### src/rtl/delay_sequencer_pkg.sv
// -----------------------------------------------------------------------------
// delay_sequencer_pkg
//   Shared definitions for the delay sequencer and its command FIFO.
//   Contents:
//     S_IDLE/S_LOAD/S_ARM/S_WAIT : 2-bit FSM state encodings
//     state_is_busy()            : decodes the externally visible busy flag
//   The optional abort feature of the top level is enabled by defining
//   DELAY_SEQUENCER_ABORT_EN.
// -----------------------------------------------------------------------------
package delay_sequencer_pkg;

  localparam int STATE_W = 2;

  localparam logic [1:0] S_IDLE = 2'd0;  // nothing queued, waiting for a push
  localparam logic [1:0] S_LOAD = 2'd1;  // pop head, latch data/count
  localparam logic [1:0] S_ARM  = 2'd2;  // tm_put strobe is on the bus
  localparam logic [1:0] S_WAIT = 2'd3;  // waiting for the timer to expire

  // Busy is simply "not idle"; kept here so every user decodes it the same way.
  function automatic logic state_is_busy(input logic [1:0] st);
    return (st != S_IDLE);
  endfunction

endpackage

### src/rtl/delay_sequencer_fifo.sv
// -----------------------------------------------------------------------------
// seq_fifo
//   Synchronous command FIFO for delay_sequencer. 2**A entries of WIDTH bits.
//   Pointers carry one extra wrap bit so that full and empty are told apart
//   without a separate occupancy counter.
// Ports
//   clk      in   1      clock, rising edge
//   rst      in   1      asynchronous active-high reset, empties the FIFO
//   i_flush  in   1      synchronous flush; wins over a same-cycle push/pop
//   i_push   in   1      write strobe, ignored while o_full
//   i_wdata  in   WIDTH  write data
//   i_pop    in   1      read strobe, ignored while o_empty
//   o_rdata  out  WIDTH  head entry (valid while o_empty is low)
//   o_full   out  1      all 2**A entries occupied
//   o_empty  out  1      no entries
// -----------------------------------------------------------------------------
module seq_fifo
  import delay_sequencer_pkg::*;
#(
  parameter int WIDTH = 16,
  parameter int A     = 2
) (
  input  logic             clk,
  input  logic             rst,
  input  logic             i_flush,
  input  logic             i_push,
  input  logic [WIDTH-1:0] i_wdata,
  input  logic             i_pop,
  output logic [WIDTH-1:0] o_rdata,
  output logic             o_full,
  output logic             o_empty
);

  localparam int DEPTH = 2 ** A;

  logic [A:0]       r_wr_ptr;
  logic [A:0]       r_rd_ptr;
  logic [WIDTH-1:0] r_mem [DEPTH];

  logic w_push_ok;
  logic w_pop_ok;

  // Full/empty come straight from the pointer registers, so they reflect the
  // state before the edge: a push while full is dropped even if a pop happens
  // in the same cycle.
  assign o_empty   = (r_wr_ptr == r_rd_ptr);
  assign o_full    = (r_wr_ptr[A-1:0] == r_rd_ptr[A-1:0]) &&
                     (r_wr_ptr[A] != r_rd_ptr[A]);
  assign w_push_ok = i_push & ~o_full & ~i_flush;
  assign w_pop_ok  = i_pop & ~o_empty & ~i_flush;
  assign o_rdata   = r_mem[r_rd_ptr[A-1:0]];

  // Pointer update; a flush collapses both pointers back to zero.
  always_ff @(posedge clk or posedge rst) begin
    if (rst) begin
      r_wr_ptr <= '0;
      r_rd_ptr <= '0;
    end else if (i_flush) begin
      r_wr_ptr <= '0;
      r_rd_ptr <= '0;
    end else begin
      if (w_push_ok) begin
        r_wr_ptr <= r_wr_ptr + {{A{1'b0}}, 1'b1};
      end
      if (w_pop_ok) begin
        r_rd_ptr <= r_rd_ptr + {{A{1'b0}}, 1'b1};
      end
    end
  end

  // Storage array; contents are only read when non-empty, so no reset needed.
  always_ff @(posedge clk) begin
    if (w_push_ok) begin
      r_mem[r_wr_ptr[A-1:0]] <= i_wdata;
    end
  end

endmodule

### src/rtl/delay_sequencer.sv
// -----------------------------------------------------------------------------
// delay_sequencer
//   Upstream feeder for a timeout counter. Queues (count, data) steps in a
//   small FIFO; for each step it shows data on out_data, pulses tm_put for one
//   cycle with tm_count = count, then waits for the timer to report expiry
//   (tm_full low) before starting the next step. A step of count N lasts
//   N + 3 clocks (LOAD, ARM, final WAIT cycle); consecutive steps run with no
//   IDLE gap.
// Parameters
//   W  width of the count field (matches the timeout counter)
//   D  width of the data pattern
//   A  log2 of the FIFO depth
// Ports
//   clock     in   1  system clock, rising edge
//   reset     in   1  asynchronous active-high; clears FIFO, FSM and outputs
//   in_count  in   W  step duration in clocks
//   in_data   in   D  step output pattern
//   in_put    in   1  push strobe (one entry per cycle while in_full low)
//   in_full   out  1  FIFO full; pushes are dropped
//   out_data  out  D  pattern of the current/last step, held after drain
//   tm_count  out  W  count for the timer, valid while tm_put high
//   tm_put    out  1  one-cycle load strobe to the timer
//   tm_full   in   1  timer busy; low means expired/idle
//   busy      out  1  high in every state except IDLE
//   abort     in   1  only with DELAY_SEQUENCER_ABORT_EN: flushes the FIFO and
//                     forces IDLE; out_data keeps its value
// Configuration macro: DELAY_SEQUENCER_ABORT_EN
// -----------------------------------------------------------------------------
module delay_sequencer
  import delay_sequencer_pkg::*;
#(
  parameter int W = 8,
  parameter int D = 8,
  parameter int A = 2
) (
  input  logic         clock,
  input  logic         reset,
  input  logic [W-1:0] in_count,
  input  logic [D-1:0] in_data,
  input  logic         in_put,
  output logic         in_full,
  output logic [D-1:0] out_data,
  output logic [W-1:0] tm_count,
  output logic         tm_put,
  input  logic         tm_full,
  output logic         busy
`ifdef DELAY_SEQUENCER_ABORT_EN
  ,
  input  logic         abort
`endif
);

  logic [STATE_W-1:0] r_state;
  logic [STATE_W-1:0] w_state_nxt;
  logic [D-1:0]       r_data;
  logic [W-1:0]       r_count;
  logic               r_put;
  logic               r_busy;

  logic               w_abort;
  logic               w_load;
  logic               w_fifo_empty;
  logic [W+D-1:0]     w_head;
  logic [W-1:0]       w_head_count;
  logic [D-1:0]       w_head_data;

`ifdef DELAY_SEQUENCER_ABORT_EN
  assign w_abort = abort;
`else
  assign w_abort = 1'b0;
`endif

  // Entries are packed {count, data} with count in the upper bits.
  assign w_head_count = w_head[W+D-1:D];
  assign w_head_data  = w_head[D-1:0];

  // LOAD is the only state that consumes an entry; an abort in the same cycle
  // discards it together with the rest of the queue.
  assign w_load = (r_state == S_LOAD) && !w_abort;

  seq_fifo #(
    .WIDTH (W + D),
    .A     (A)
  ) u_fifo (
    .clk     (clock),
    .rst     (reset),
    .i_flush (w_abort),
    .i_push  (in_put),
    .i_wdata ({in_count, in_data}),
    .i_pop   (w_load),
    .o_rdata (w_head),
    .o_full  (in_full),
    .o_empty (w_fifo_empty)
  );

  // Next-state logic. tm_full is ignored outside WAIT: during ARM the timer has
  // not yet seen the strobe, and in IDLE a foreign load must not start a step.
  always_comb begin
    w_state_nxt = r_state;
    if (w_abort) begin
      w_state_nxt = S_IDLE;
    end else begin
      case (r_state)
        S_IDLE: begin
          if (!w_fifo_empty) begin
            w_state_nxt = S_LOAD;
          end else begin
            w_state_nxt = S_IDLE;
          end
        end
        S_LOAD: w_state_nxt = S_ARM;
        S_ARM:  w_state_nxt = S_WAIT;
        S_WAIT: begin
          if (tm_full) begin
            w_state_nxt = S_WAIT;
          end else if (!w_fifo_empty) begin
            w_state_nxt = S_LOAD;
          end else begin
            w_state_nxt = S_IDLE;
          end
        end
        default: w_state_nxt = S_IDLE;
      endcase
    end
  end

  // State and output registers; out_data/tm_count only change on a load.
  always_ff @(posedge clock or posedge reset) begin
    if (reset) begin
      r_state <= S_IDLE;
      r_data  <= '0;
      r_count <= '0;
      r_put   <= 1'b0;
      r_busy  <= 1'b0;
    end else begin
      r_state <= w_state_nxt;
      r_busy  <= state_is_busy(w_state_nxt);
      r_put   <= w_load;
      if (w_load) begin
        r_data  <= w_head_data;
        r_count <= w_head_count;
      end
    end
  end

  assign out_data = r_data;
  assign tm_count = r_count;
  assign tm_put   = r_put;
  assign busy     = r_busy;

endmodule
### config.mk
export PLATFORM = asap7
export DESIGN_NAME = delay_sequencer
export DESIGN_NICKNAME = d
export VERILOG_FILES = /design/src/rtl/delay_sequencer_pkg.sv /design/src/rtl/delay_sequencer_fifo.sv /design/src/rtl/delay_sequencer.sv
export SDC_FILE = /design/constraint.sdc
export NUM_CORES = 1
export LEC_CHECK = 0
export BUFFER_PORTS_ARGS = -buffer_cell BUFx2_ASAP7_75t_R
export CELL_PAD_IN_SITES_DETAIL_PLACEMENT = 0
export CELL_PAD_IN_SITES_GLOBAL_PLACEMENT = 2
export CORE_MARGIN = 1.5
export CORE_UTILIZATION = 45
export CORNER = BC
export CTS_BUF_LIST = BUFx4_ASAP7_75t_R
export DETAILED_ROUTE_END_ITERATION = 10
export PLACE_DENSITY_LB_ADDON = 0.1
export REMOVE_ABC_BUFFERS = 1
export SYNTH_ARGS = -nofsm -noshare
export SYNTH_HDL_FRONTEND = slang
export SYNTH_SLANG_ARGS = --single-unit
### constraint.sdc
# times in ps, capacitances in fF
create_clock -name clock -period 450 [get_ports clock]
set_input_delay 22.5 -clock clock [delete_from_list [all_inputs] [get_ports clock]]
set_output_delay 22.5 -clock clock [all_outputs]
set_load 2 [all_outputs]
==> summary.md, run 1 <==
| Metric | Value |
|---|---|
| Pre-antenna DRT Iters | 3 |
| Setup TNS | 0 ps |
| Crit path max fanout | 21 |
| Hold_sp | in_count[0] |
| Pwr per Cell Area | 24,400 nW/um^2 |
| Share of cells above drive strength 1 | 0.355 |
| Max Cap Violations | 0 |
| Worst skew pair latency | 48 ps |
| Register area | around 29 um^2 |
| Unique masters post-synth | 33 |
| Status | finished, final reports clean |
| Die footprint | ~220 um^2 |
| Drt via density | a little under 7 |
| Port Buf Inserts | 38 |
| RR Startpoint | u_fifo.r_rd_ptr[0]$_DFFE_PP0P_ |
| Max Fclk | 3380 MHz |
| CP Data Required Time | between 400 and 500 ps |
| WL/cell | 2.00 um |
| Max Slew Vio Count | 0 |
| Clock-pin slew on the worst setup and hold paths | 19 ps |
| Post-CTS setup buffer count | 0 |
| Synth top area cells | DFFHQNx1 (30%), DFFASRHQNx1 (16%), NAND2x1 (7.3%) |
| Post-route ant nets | 0 |
| Multi-input logic area | 27.0 um^2 |
| Clock skew | 2.65 ps |
| Sequential area share after synthesis | 0.465 |
| Worst Tran Pin Value | around 190 ps |
| Clock tree sinks | 90 |
| First-pass GRT wire length | 1.91 mm |
| Total core area | 132 um^2 |
| CTS tree | done |
| Syn avg cell area | 0.137 um^2 |
| Nets@finish | approximately 540 |
| Final Cycle Share | 0.658 |
| DR iter-0 viols | 107 |
| Final hold violation count | 0 |
| Post-place setup slack | 163 ps |
| Die width | roughly 15 um |
| Worst min path class | primary input to register |
| Synth Warn # | 1 |
| Peak supply drop | between 5000 and 6000 uV |
| RSZ-0062 raised after global routing | no |
| Vias in the first global route | 3,870 |
| Initial Util | 0.466 |
| DP Wirelength | 731 um |
| CP endpoint kind | output port |
| I/O pin total | 39 |
| #FFs+latches synth | 90 |
| Via Count | between 4k and 5k |
| Cell area after synthesis | 61.3 um^2 |
| Arrival time at the worst endpoint | 274 ps |
| Synth top area share | 0.304 |
| H-tree levels | 3 |
| Mapped Cells | roughly 450 |
| Gr ovfl total | 0 |
| GPL Wtd Cong | 0.512 |
| # rows | between 40 and 50 |
| Critical path class | register to output port |
| Placed cells | 566 |
| Fin util | 0.516 |
| Max Root-Sink Buffers | 2 |
| Final non-filler cell total | 605 |
| Fillers | slightly above 700 |
| # diodes | 0 |
| Cell leakage power | around 37 nW |
| Worst setup startpoint | u_fifo.r_rd_ptr[0]$_DFFE_PP0P_ |
| Final WS setup | 154 ps |
| Die Y | between 10 and 15 um |
| Area leader, netlist | DFFHQNx1 |
| Largest net degree at the start of global routing | 67 |
| Min Clock Period, post-route | 296 ps |
| Slew HR | 0.418 |
| Area growth syn-to-layout | 10.8% |
| GRT Overall Usage | 0.0705 |
| Final setup fails | 0 |
| Num CTS Buffers | 9 |
| Worst setup SP type | register |
| Residual DRC | 0 |
| Root buf cell | BUFx4 |
| PnR Total Power | 1.65 mW |
| Detailed-route wire length | 1.21 mm |
-- where the power goes --
part	internal, mW	switching, mW	leakage (nW)
Combinational	0.426	0.399	23.0
Sequential	0.564	0.0966	13.0
Clock	0.0670	0.102	1.08
Total	1.06	0.597	37.1
-- logic make-up (layout without fill, tap and decap cells) --
group                     count (synthesis)  in the layout  share of synthesized area
AOI/OAI and AO/OA                       122            122                      0.220
DFF                                      90             90                      0.465
xor gates and xnor gates                  8              8                     0.0212
other                                     1             26                   0.000714
and+or+nand+nor                         136            136                      0.200
buffers and inverters                    92            139                     0.0928
-- critical path, cell delays in order (launching register included) --
cell and delay [ps]:
DFFASRHQNx1 88, XOR2x2 41, OR3x1 61, INVx3 15
BUFx2 18
-- area by class of cell --
type,instances,share of cell area
clock buffers,12,0.0180
flip-flops and latches,90,0.420
repair buffers,63,0.0681
clock inverters,4,0.00386
multi-input cells,266,0.398
tie cells,26,0.0167
well taps,84,0.0361
inverters,60,0.0391
-- metal layers --
metal,global-route usage,wire length (um),vias up
M7,0,0,-
M4,0.0172,73,31
M6,0,0,0
M3,0.135,566,182
M5,0.0250,36,0
M2,0.167,530,2282
M1,-,-,1603
-- final timing paths --
kind / slack (ps) / cells past startpoint / endpoint
max in group asynchronous: 401 / 2 / tm_count[1]$_DFFE_PP0P_
hold reg to reg: 45 / 2 / u_fifo.r_mem[2][10]$_DFFE_PP_
setup reg to reg: 168 / 4 / u_fifo.r_wr_ptr[1]$_DFFE_PP0P_
min in group asynchronous: 19 / 2 / tm_put$_DFF_PP0_
setup / recovery: 154 / 4 / in_full
hold / removal: 2 / 3 / u_fifo.r_mem[0][8]$_DFFE_PP_
-- layout by cell type, fill, tap and decap left out, types with 9 or more instances in the layout --
cell         instances
DFFASRHQNx1         26
AO21x2               9
NOR2x1              17
AO22x2              10
AND3x1              36
DFFHQNx1            64
TIEHIx1             26
AO21x1              24
OR3x1               20
INVx1               59
BUFx4               12
OA211x2             34
NAND2x1             51
BUFx2               61
OA21x2              36
-- sequential cells by signal, indices dropped and copies added, names as in the netlist --
signal	flops
u_fifo.r_wr_ptr	3
u_fifo.r_rd_ptr	3
busy	1
tm_put	1
r_state	2
u_fifo.r_mem	64
out_data	8
tm_count	8
-- metrics by stage --
stage,area [um^2],hold WS [ps]
final,67.9,2.48
after global routing,67.9,0.143
after CTS,67.5,0.160
after detailed placement,64.7,42.4
after global placement,64.7,42.7
after floorplan,59.4,26.6
-- cells in the mapped netlist, drive strengths merged --
master	n
OR4	2
OR2	1
NAND2	54
OA31	1
OAI21	1
BUF	32
DFFASRHQN	26
AND2	3
XOR2	3
OA21	36
NAND3	1
TIEHI	1
XNOR2	5
NOR2	17
DFFHQN	64
OA211	34
OR5	1
AO31	1
AND3	36
AO21	33
INV	60
AO22	16
OR3	20
AND4	1
-- what timing repair did --
| action | 4_1_cts | 5_1_grt |
|---|---|---|
| hold buffers | 18 | 5 |
| gates resized for setup | 0 | 0 |
| hold endpoints to repair | 64 | 8 |
No activity file was read; power rests on OpenSTA's default activity.
==> inputs of run 2 (changes only) <==
--- a/config.mk
+++ b/config.mk
@@ -9,7 +9,7 @@
 export CELL_PAD_IN_SITES_DETAIL_PLACEMENT = 0
 export CELL_PAD_IN_SITES_GLOBAL_PLACEMENT = 2
 export CORE_MARGIN = 1.5
-export CORE_UTILIZATION = 45
+export CORE_UTILIZATION = 41
 export CORNER = BC
 export CTS_BUF_LIST = BUFx4_ASAP7_75t_R
 export DETAILED_ROUTE_END_ITERATION = 10
==> constraint.sdc (replaced) <==
# times in ps, capacitances in fF
create_clock -name clock -period 300 [get_ports clock]
set_input_delay 15 -clock clock [delete_from_list [all_inputs] [get_ports clock]]
set_output_delay 15 -clock clock [all_outputs]
set_load 2 [all_outputs]
==> summary.md, run 2 (synthesis results as in run 1) <==
| Metric | Value |
|---|---|
| H-tree levels | 3 (unchanged) |
| Hold_sp | in_data[0] (was in_count[0]) |
| Via Count | 4,270 (was 4,098) |
| Final Cycle Share | 0.766 |
| Total core area | 145 um^2 (was 132 um^2) |
| Arrival time at the worst endpoint | 215 ps (was 274 ps) |
| Largest net degree at the start of global routing | 42 (was 67) |
| Worst skew pair latency | 49 ps (was 48 ps) |
| Vias in the first global route | 3,821 (was 3,870) |
| Sequence of cells on the critical path | XOR2x2 > OR3x1 > INVx3 > BUFx2 (unchanged) |
| Port Buf Inserts | 38 (unchanged) |
| Worst setup startpoint | u_fifo.r_rd_ptr[0]$_DFFE_PP0P_ (unchanged) |
| Worst setup SP type | register (unchanged) |
| Residual DRC | 0 (unchanged) |
| Drt via density | 6.70 (was 6.77) |
| Clock-pin slew on the worst setup and hold paths | 19 ps (about the same) |
| WL M4 | 78 um (was 73 um) |
| GRT Overall Usage | 0.0699 (was 0.0705) |
| Post-place setup slack | 72.0 ps (was 163 ps) |
| DR iter-0 viols | 112 (was 107) |
| CP peak stage delay | 70 ps (was 88 ps) |
| First-pass GRT wire length | 2.01 mm (was 1.91 mm) |
| Crit path max fanout | 12 (was 21) |
| Comb power frac | 0.505 (was 0.498) |
| Status | finished, final reports clean (unchanged) |
| Critical path class | register to output port (unchanged) |
| Final setup fails | 0 (unchanged) |
| Clock skew | 2.80 ps (was 2.65 ps) |
| Max Slew Vio Count | 0 (unchanged) |
| CP endpoint kind | output port (unchanged) |
| M3 wire len | 602 um (was 566 um) |
| DP Wirelength | 775 um (was 731 um) |
| # rows | 44 (was 42) |
| Post-CTS Hold Buffers | 45 (was 18) |
| GPL Wtd Cong | 0.499 (was 0.512) |
| Commonest cells after routing, fill and taps aside | BUFx2 (84), DFFHQNx1 (64), INVx1 (59) (was DFFHQNx1 (64), BUFx2 (61), INVx1 (59)) |
| WL M2 | 582 um (was 530 um) |
| P_sw | 0.908 mW (was 0.597 mW) |
| Die Y | 15.2 um (was 14.7 um) |
| Detailed-route wire length | 1.30 mm (was 1.21 mm) |
| Share of cells above drive strength 1 | 0.388 (was 0.355) |
| Nets@finish | 564 (was 536) |
| Root buf cell | BUFx4 (unchanged) |
| Part of the power in registers | 0.395 (was 0.399) |
| Initial Util | 0.423 (was 0.466) |
| RR Startpoint | u_fifo.r_wr_ptr[0]$_DFFE_PP0P_ (was u_fifo.r_rd_ptr[0]$_DFFE_PP0P_) |
| Min Clock Period, post-route | 230 ps |
| Post_cts resized | 0 (unchanged) |
| CP delay by family, top | flip-flops (unchanged) |
| Slowest-stage cell, CP | DFFASRHQNx1 (unchanged) |
| Clock Power Share | 0.100 (was 0.102) |
| Post-Layout Inst Area | 70.1 um^2 (was 67.9 um^2) |
| CP Data Required Time | 285 ps (was 428 ps) |
| Slew HR | 0.434 (was 0.418) |
| RSZ-0062 raised after global routing | no (unchanged) |
| Fillers | 752 (was 713) |
| Max Fclk | 4350 MHz |
| Switching share of power | 0.364 (was 0.361) |
| CTS tree | done (unchanged) |
| Gr ovfl total | 0 (unchanged) |
| Final hold violation count | 0 (unchanged) |
| Worst min path class | primary input to register (unchanged) |
| CP Buf/Inv Count | 2 (unchanged) |
| Max Cap Violations | 0 (unchanged) |
| Area growth syn-to-layout | 14.4% (was 10.8%) |
| Pre-antenna DRT Iters | 4 (was 3) |
| Post-route ant nets | 0 (unchanged) |
| Cell leakage power | 38.5 nW (was 37.1 nW) |
| Num CTS Buffers | 9 (unchanged) |
| Max Root-Sink Buffers | 2 (unchanged) |
| P_int | 1.59 mW (was 1.06 mW) |
| Final WS setup | 70.2 ps (was 154 ps) |
| Clock tree sinks | 90 (unchanged) |
| WL/cell | 2.04 um (was 2.00 um) |
| Pwr per Cell Area | 35,600 nW/um^2 (was 24,400 nW/um^2) |
| Commonest non-fill, non-tap cell in the layout | BUFx2 (was DFFHQNx1) |
| # diodes | 0 (unchanged) |
| Dpl cell area | 65.3 um^2 (was 64.7 um^2) |
| Die footprint | 232 um^2 (was 215 um^2) |
| Number of flip-flops in the largest register | 64 (unchanged) |
| Die width | 15.2 um (was 14.7 um) |
| Peak supply drop | 7610 uV (was 5500 uV) |
| Post-CTS setup buffer count | 0 (unchanged) |
| I/O pin total | 39 (unchanged) |
| Worst Tran Pin Value | 181 ps (was 186 ps) |
==> run 2: cell count changes in the layout (fill, tap and decap cells not counted) <==
cell   previous run  this run
INVx2             3         4
BUFx2            61        84
BUFx4            12        11
BUFx3             2         7
==> run 2: metrics by stage <==
step	util	std cells	total power, mW	setup TNS (ps)	hold WS, ps
after floorplan	-	442	2.07	-3846	19.1
after global placement	0.450	575	2.25	0	35.3
after detailed placement	0.450	575	2.26	0	35.2
after CTS	0.483	636	2.51	0	0.233
after global routing	0.484	637	2.59	0	0.274
final	0.484	637	2.49	0	1.60
==> run 2: layout make-up <==
class	instances	area [um^2]	area share
Clock buffer	11	1.12	0.0160
Timing Repair Buffer	91	6.74	0.0961
Sequential cell	90	28.5	0.407
Tie cell	26	1.14	0.0162
Tap cell	88	2.57	0.0366
Clock inverter	5	0.321	0.00458
Inverter	60	2.65	0.0379
Multi-Input combinational cell	266	27.0	0.386
==> run 2: power by group through the flow <==
stage,clock [mW],combinational (mW),sequential (mW)
5_1_grt,0.267,1.33,0.998
3_5_place_dp,0,1.25,1.01
6_report,0.249,1.26,0.985
2_1_floorplan,0,1.02,1.05
4_1_cts,0.254,1.27,0.986
3_3_place_gp,0,1.25,1.00
==> run 2: worst register-to-register path, stage delays in order, from the launching register on <==
cell,delay [ps]
DFFASRHQNx1,64
INVx1,21
AND3x1,55
NAND2x2,50
AND2x2,26
==> run 2: layer usage <==
layer | track usage | vias up | share of wire
M6 | 0 | 0 | 0
M2 | 0.169 | 2391 | 0.45
M1 | - | 1659 | -
M4 | 0.0168 | 32 | 0.060
M3 | 0.132 | 188 | 0.46
M7 | 0 | - | 0
M5 | 0.0229 | 0 | 0.028
==> run 2: worst paths after layout <==
path                       slack (ps)                              to  depth (start not counted)
setup / recovery                   70                         in_full                          4
hold / removal                      2    u_fifo.r_mem[2][0]$_DFFE_PP_                          4
setup reg to reg                   71  u_fifo.r_wr_ptr[1]$_DFFE_PP0P_                          4
hold reg to reg                    45    u_fifo.r_mem[2][5]$_DFFE_PP_                          2
max in group asynchronous         262         tm_count[0]$_DFFE_PP0P_                          2
min in group asynchronous          12            r_state[1]$_DFF_PP0_                          2
==> inputs of run 3 (changes only) <==
--- a/config.mk
+++ b/config.mk
@@ -5,11 +5,12 @@
 export SDC_FILE = /design/constraint.sdc
 export NUM_CORES = 1
 export LEC_CHECK = 0
+export ABC_AREA = 1
 export BUFFER_PORTS_ARGS = -buffer_cell BUFx2_ASAP7_75t_R
 export CELL_PAD_IN_SITES_DETAIL_PLACEMENT = 0
 export CELL_PAD_IN_SITES_GLOBAL_PLACEMENT = 2
 export CORE_MARGIN = 1.5
-export CORE_UTILIZATION = 41
+export CORE_UTILIZATION = 38
 export CORNER = BC
 export CTS_BUF_LIST = BUFx4_ASAP7_75t_R
 export DETAILED_ROUTE_END_ITERATION = 10
==> constraint.sdc (replaced) <==
# times in ps, capacitances in fF
create_clock -name clock -period 200 [get_ports clock]
set_input_delay 10 -clock clock [delete_from_list [all_inputs] [get_ports clock]]
set_output_delay 10 -clock clock [all_outputs]
set_load 2 [all_outputs]
==> summary.md, run 3 <==
| Metric | Value |
|---|---|
| R2R depth | 6 (was 4) |
| Commonest cells after routing, fill and taps aside | INVx1 (93), NAND2x1 (79), BUFx2 (74) (was BUFx2 (84), DFFHQNx1 (64), INVx1 (59)) |
| Top FF cell, synth | DFFHQNx1 (unchanged) |
| RSZ-0062 raised after global routing | no (unchanged) |
| Multi-input logic area | 37.0 um^2 (was 27.0 um^2) |
| Cell area after synthesis | 74.0 um^2 (was 61.3 um^2) |
| Sequence of cells on the critical path | XOR2x1 > NOR2x2 > AOI21x1 > BUFx24 > NAND3x1 > NAND2x1 (was XOR2x2 > OR3x1 > INVx3 > BUFx2) |
| R2r setup slk | 4 ps (was 71 ps) |
| Worst Tran Pin Value | 81.6 ps (was 181 ps) |
| Synth top area share | 0.252 (was 0.304) |
| WL/cell | 2.07 um (was 2.04 um) |
| CP Data Required Time | 240 ps (was 285 ps) |
| Die width | 17.0 um (was 15.2 um) |
| Slowest-stage cell, CP | DFFASRHQNx1 (unchanged) |
| Number of cells on the critical path | 6 (was 4) |
| Clock-pin slew on the worst setup and hold paths | 22 ps (was 19 ps) |
| Critical path class | register to register (was register to output port) |
| Arrival time at the worst endpoint | 237 ps (was 215 ps) |
| Peak supply drop | 11,800 uV (was 7610 uV) |
| CP delay by family, top | flip-flops (unchanged) |
| Residual DRC | 0 (unchanged) |
| Min Clock Period, post-route | 196 ps |
| Register area | 28.5 um^2 (unchanged) |
| Critical path capture point | u_fifo.r_mem[1][2]$_DFFE_PP_ (was in_full) |
| GPL Wtd Cong | 0.523 (was 0.499) |
| CP Buf/Inv Count | 1 (was 2) |
| I/O pin total | 39 (unchanged) |
| Clock skew | 3.16 ps (was 2.80 ps) |
| First-pass GRT wire length | 2.45 mm (was 2.01 mm) |
| Synth Warn # | 1 (unchanged) |
| H-tree levels | 3 (unchanged) |
| Final non-filler cell total | 758 (was 637) |
| Final hold violation count | 0 (unchanged) |
| Max Slew Vio Count | 0 (unchanged) |
| Post-route ant nets | 0 (unchanged) |
| CTS tree | done (unchanged) |
| Die footprint | 287 um^2 (was 232 um^2) |
| Clock tree sinks | 90 (unchanged) |
| Max Fclk | 5100 MHz |
| Pre-antenna DRT Iters | 3 (was 4) |
| Max Cap Violations | 0 (unchanged) |
| Worst setup startpoint | u_fifo.r_rd_ptr[0]$_DFFE_PP0P_ (unchanged) |
| Worst skew pair latency | 49 ps (about the same) |
| Share of cells above drive strength 1 | 0.271 (was 0.388) |
| DR iter-0 viols | 69 (was 112) |
| #FFs+latches synth | 90 (unchanged) |
| Via Count | 4,868 (was 4,270) |
| # diodes | 0 (unchanged) |
| Fillers | 1,032 (was 752) |
| # rows | 51 (was 44) |
| Pwr per Cell Area | 52,300 nW/um^2 (was 35,600 nW/um^2) |
| Largest net degree at the start of global routing | 31 (was 42) |
| Die Y | 17.0 um (was 15.2 um) |
| Area growth syn-to-layout | 16.2% (was 14.4%) |
| WL M2 | 709 um (was 582 um) |
| Sequential area share after synthesis | 0.386 (was 0.465) |
| Area leader, netlist | DFFHQNx1 (unchanged) |
| Port Buf Inserts | 38 (unchanged) |
| Final Cycle Share | 0.981 |
| Placed cells | 705 (was 575) |
| Crit path max fanout | 30 (was 12) |
| Max Root-Sink Buffers | 2 (unchanged) |
| M3 wire len | 739 um (was 602 um) |
| Worst setup SP type | register (unchanged) |
| Cell leakage power | 46.3 nW (was 38.5 nW) |
| Commonest non-fill, non-tap cell in the layout | INVx1 (was BUFx2) |
| Status | finished, final reports clean (unchanged) |
| Num CTS Buffers | 9 (unchanged) |
| CP endpoint kind | register (was output port) |
| Root buf cell | BUFx4 (unchanged) |
| Drt via density | 6.42 (was 6.70) |
| Slew HR | 0.745 (was 0.434) |
| Mapped Cells | 546 (was 449) |
| Top-count cell post-synth | INVx1 (was DFFHQNx1) |
| Async SR Flop Fraction | 0.289 (unchanged) |
| Worst min path class | primary input to async pin (was primary input to register) |
| DP Wirelength | 1.06 mm (was 775 um) |
| Initial Util | 0.386 (was 0.423) |
| Final setup fails | 0 (unchanged) |
| PnR Total Power | 4.50 mW (was 2.49 mW) |
| GRT Overall Usage | 0.0696 (was 0.0699) |
| CP peak stage delay | 55 ps (was 70 ps) |
| Total core area | 192 um^2 (was 145 um^2) |
| Syn avg cell area | 0.135 um^2 (was 0.137 um^2) |
| Number of flip-flops in the largest register | 64 (unchanged) |
| Nets@finish | 671 (was 564) |
| WL M4 | 90 um (was 78 um) |
| Detailed-route wire length | 1.57 mm (was 1.30 mm) |
| R2r endpoint | u_fifo.r_mem[1][2]$_DFFE_PP_ (was u_fifo.r_wr_ptr[1]$_DFFE_PP0P_) |
| Top cells by count, synth | INVx1 (93), NAND2x1 (79), OAI21x1 (68) (was DFFHQNx1 (64), INVx1 (59), NAND2x1 (51)) |
| Vias in the first global route | 4,530 (was 3,821) |
| RR Startpoint | u_fifo.r_rd_ptr[0]$_DFFE_PP0P_ (was u_fifo.r_wr_ptr[0]$_DFFE_PP0P_) |
| Unique masters post-synth | 24 (was 33) |
| Gr ovfl total | 0 (unchanged) |
| Synth top area cells | DFFHQNx1 (25%), NAND3x1 (14%), DFFASRHQNx1 (13%) (was DFFHQNx1 (30%), DFFASRHQNx1 (16%), NAND2x1 (7.3%)) |
==> run 3: area by class of cell <==
class,count,share of cell area
clock buffers,9,0.0107
well taps,102,0.0346
tie cells,26,0.0132
repair buffers,118,0.124
inverters,97,0.0500
flip-flops and latches,90,0.332
multi-input cells,309,0.431
clock inverters,7,0.00526
==> run 3: what timing repair did <==
item,4_1_cts,5_1_grt
gates resized for setup,0,1
endpoints found under the setup margin,0,14
endpoints found under the hold margin,92,0
hold buffers,36,0
setup buffers,0,1
==> run 3: metal layers <==
metal,vias up,track usage,share of wire
M1,1912,-,-
M2,2745,0.173,0.45
M3,175,0.135,0.47
M7,-,0,0
M4,36,0.0155,0.057
M6,0,0,0
M5,0,0.0161,0.020
==> run 3: power breakdown <==
group / leakage (nW) / total, mW / switching, mW / internal (mW)
Clock: 0.962 / 0.367 / 0.245 / 0.122
Sequential: 13.2 / 1.45 / 0.177 / 1.27
Combinational: 32.2 / 2.68 / 1.61 / 1.07
Total: 46.3 / 4.50 / 2.04 / 2.46
==> run 3: per-stage QoR <==
step / area (um^2) / util / setup slack, ps / hold slack (ps) / TNS [ps]
2_1_floorplan: 70.9 / - / -213 / 14.3 / -14293
3_3_place_gp: 81.8 / 0.427 / 13.0 / 35.1 / 0
3_5_place_dp: 81.8 / 0.427 / 12.1 / 35.7 / 0
4_1_cts: 85.8 / 0.447 / 7.90 / 3.51 / 0
5_1_grt: 86.0 / 0.448 / 1.53 / 2.29 / 0
6_report: 86.0 / 0.448 / 3.83 / 3.67 / 0
==> run 3: kinds of logic after synthesis <==
family                    after synthesis  synth area share
and+or+nand+nor                       163             0.258
buffers and inverters                 146             0.114
AOI/OAI and AO/OA                     137             0.222
DFF                                    90             0.386
xor gates and xnor gates                9            0.0197
other                                   1          0.000591
==> run 3: worst min-delay path by stage <==
stage                      from                             to  cells after the start
finish                    reset        out_data[4]$_DFFE_PP0P_                      5
global route        in_count[5]  u_fifo.r_mem[3][13]$_DFFE_PP_                      5
detailed placement   in_data[5]   u_fifo.r_mem[0][5]$_DFFE_PP_                      3
global placement    in_count[5]  u_fifo.r_mem[1][13]$_DFFE_PP_                      3
floorplan            in_data[0]   u_fifo.r_mem[0][0]$_DFFE_PP_                      2
CTS                 in_count[0]   u_fifo.r_mem[1][8]$_DFFE_PP_                      5
==> run 3: worst reg2reg max path: cells and delay by family (launching register included) <==
family / cells / stage delay [ps]
compound gates: 1 / 19
flops: 1 / 55
simple gates: 3 / 63
buf+inv: 1 / 26
xor+xnor: 1 / 26
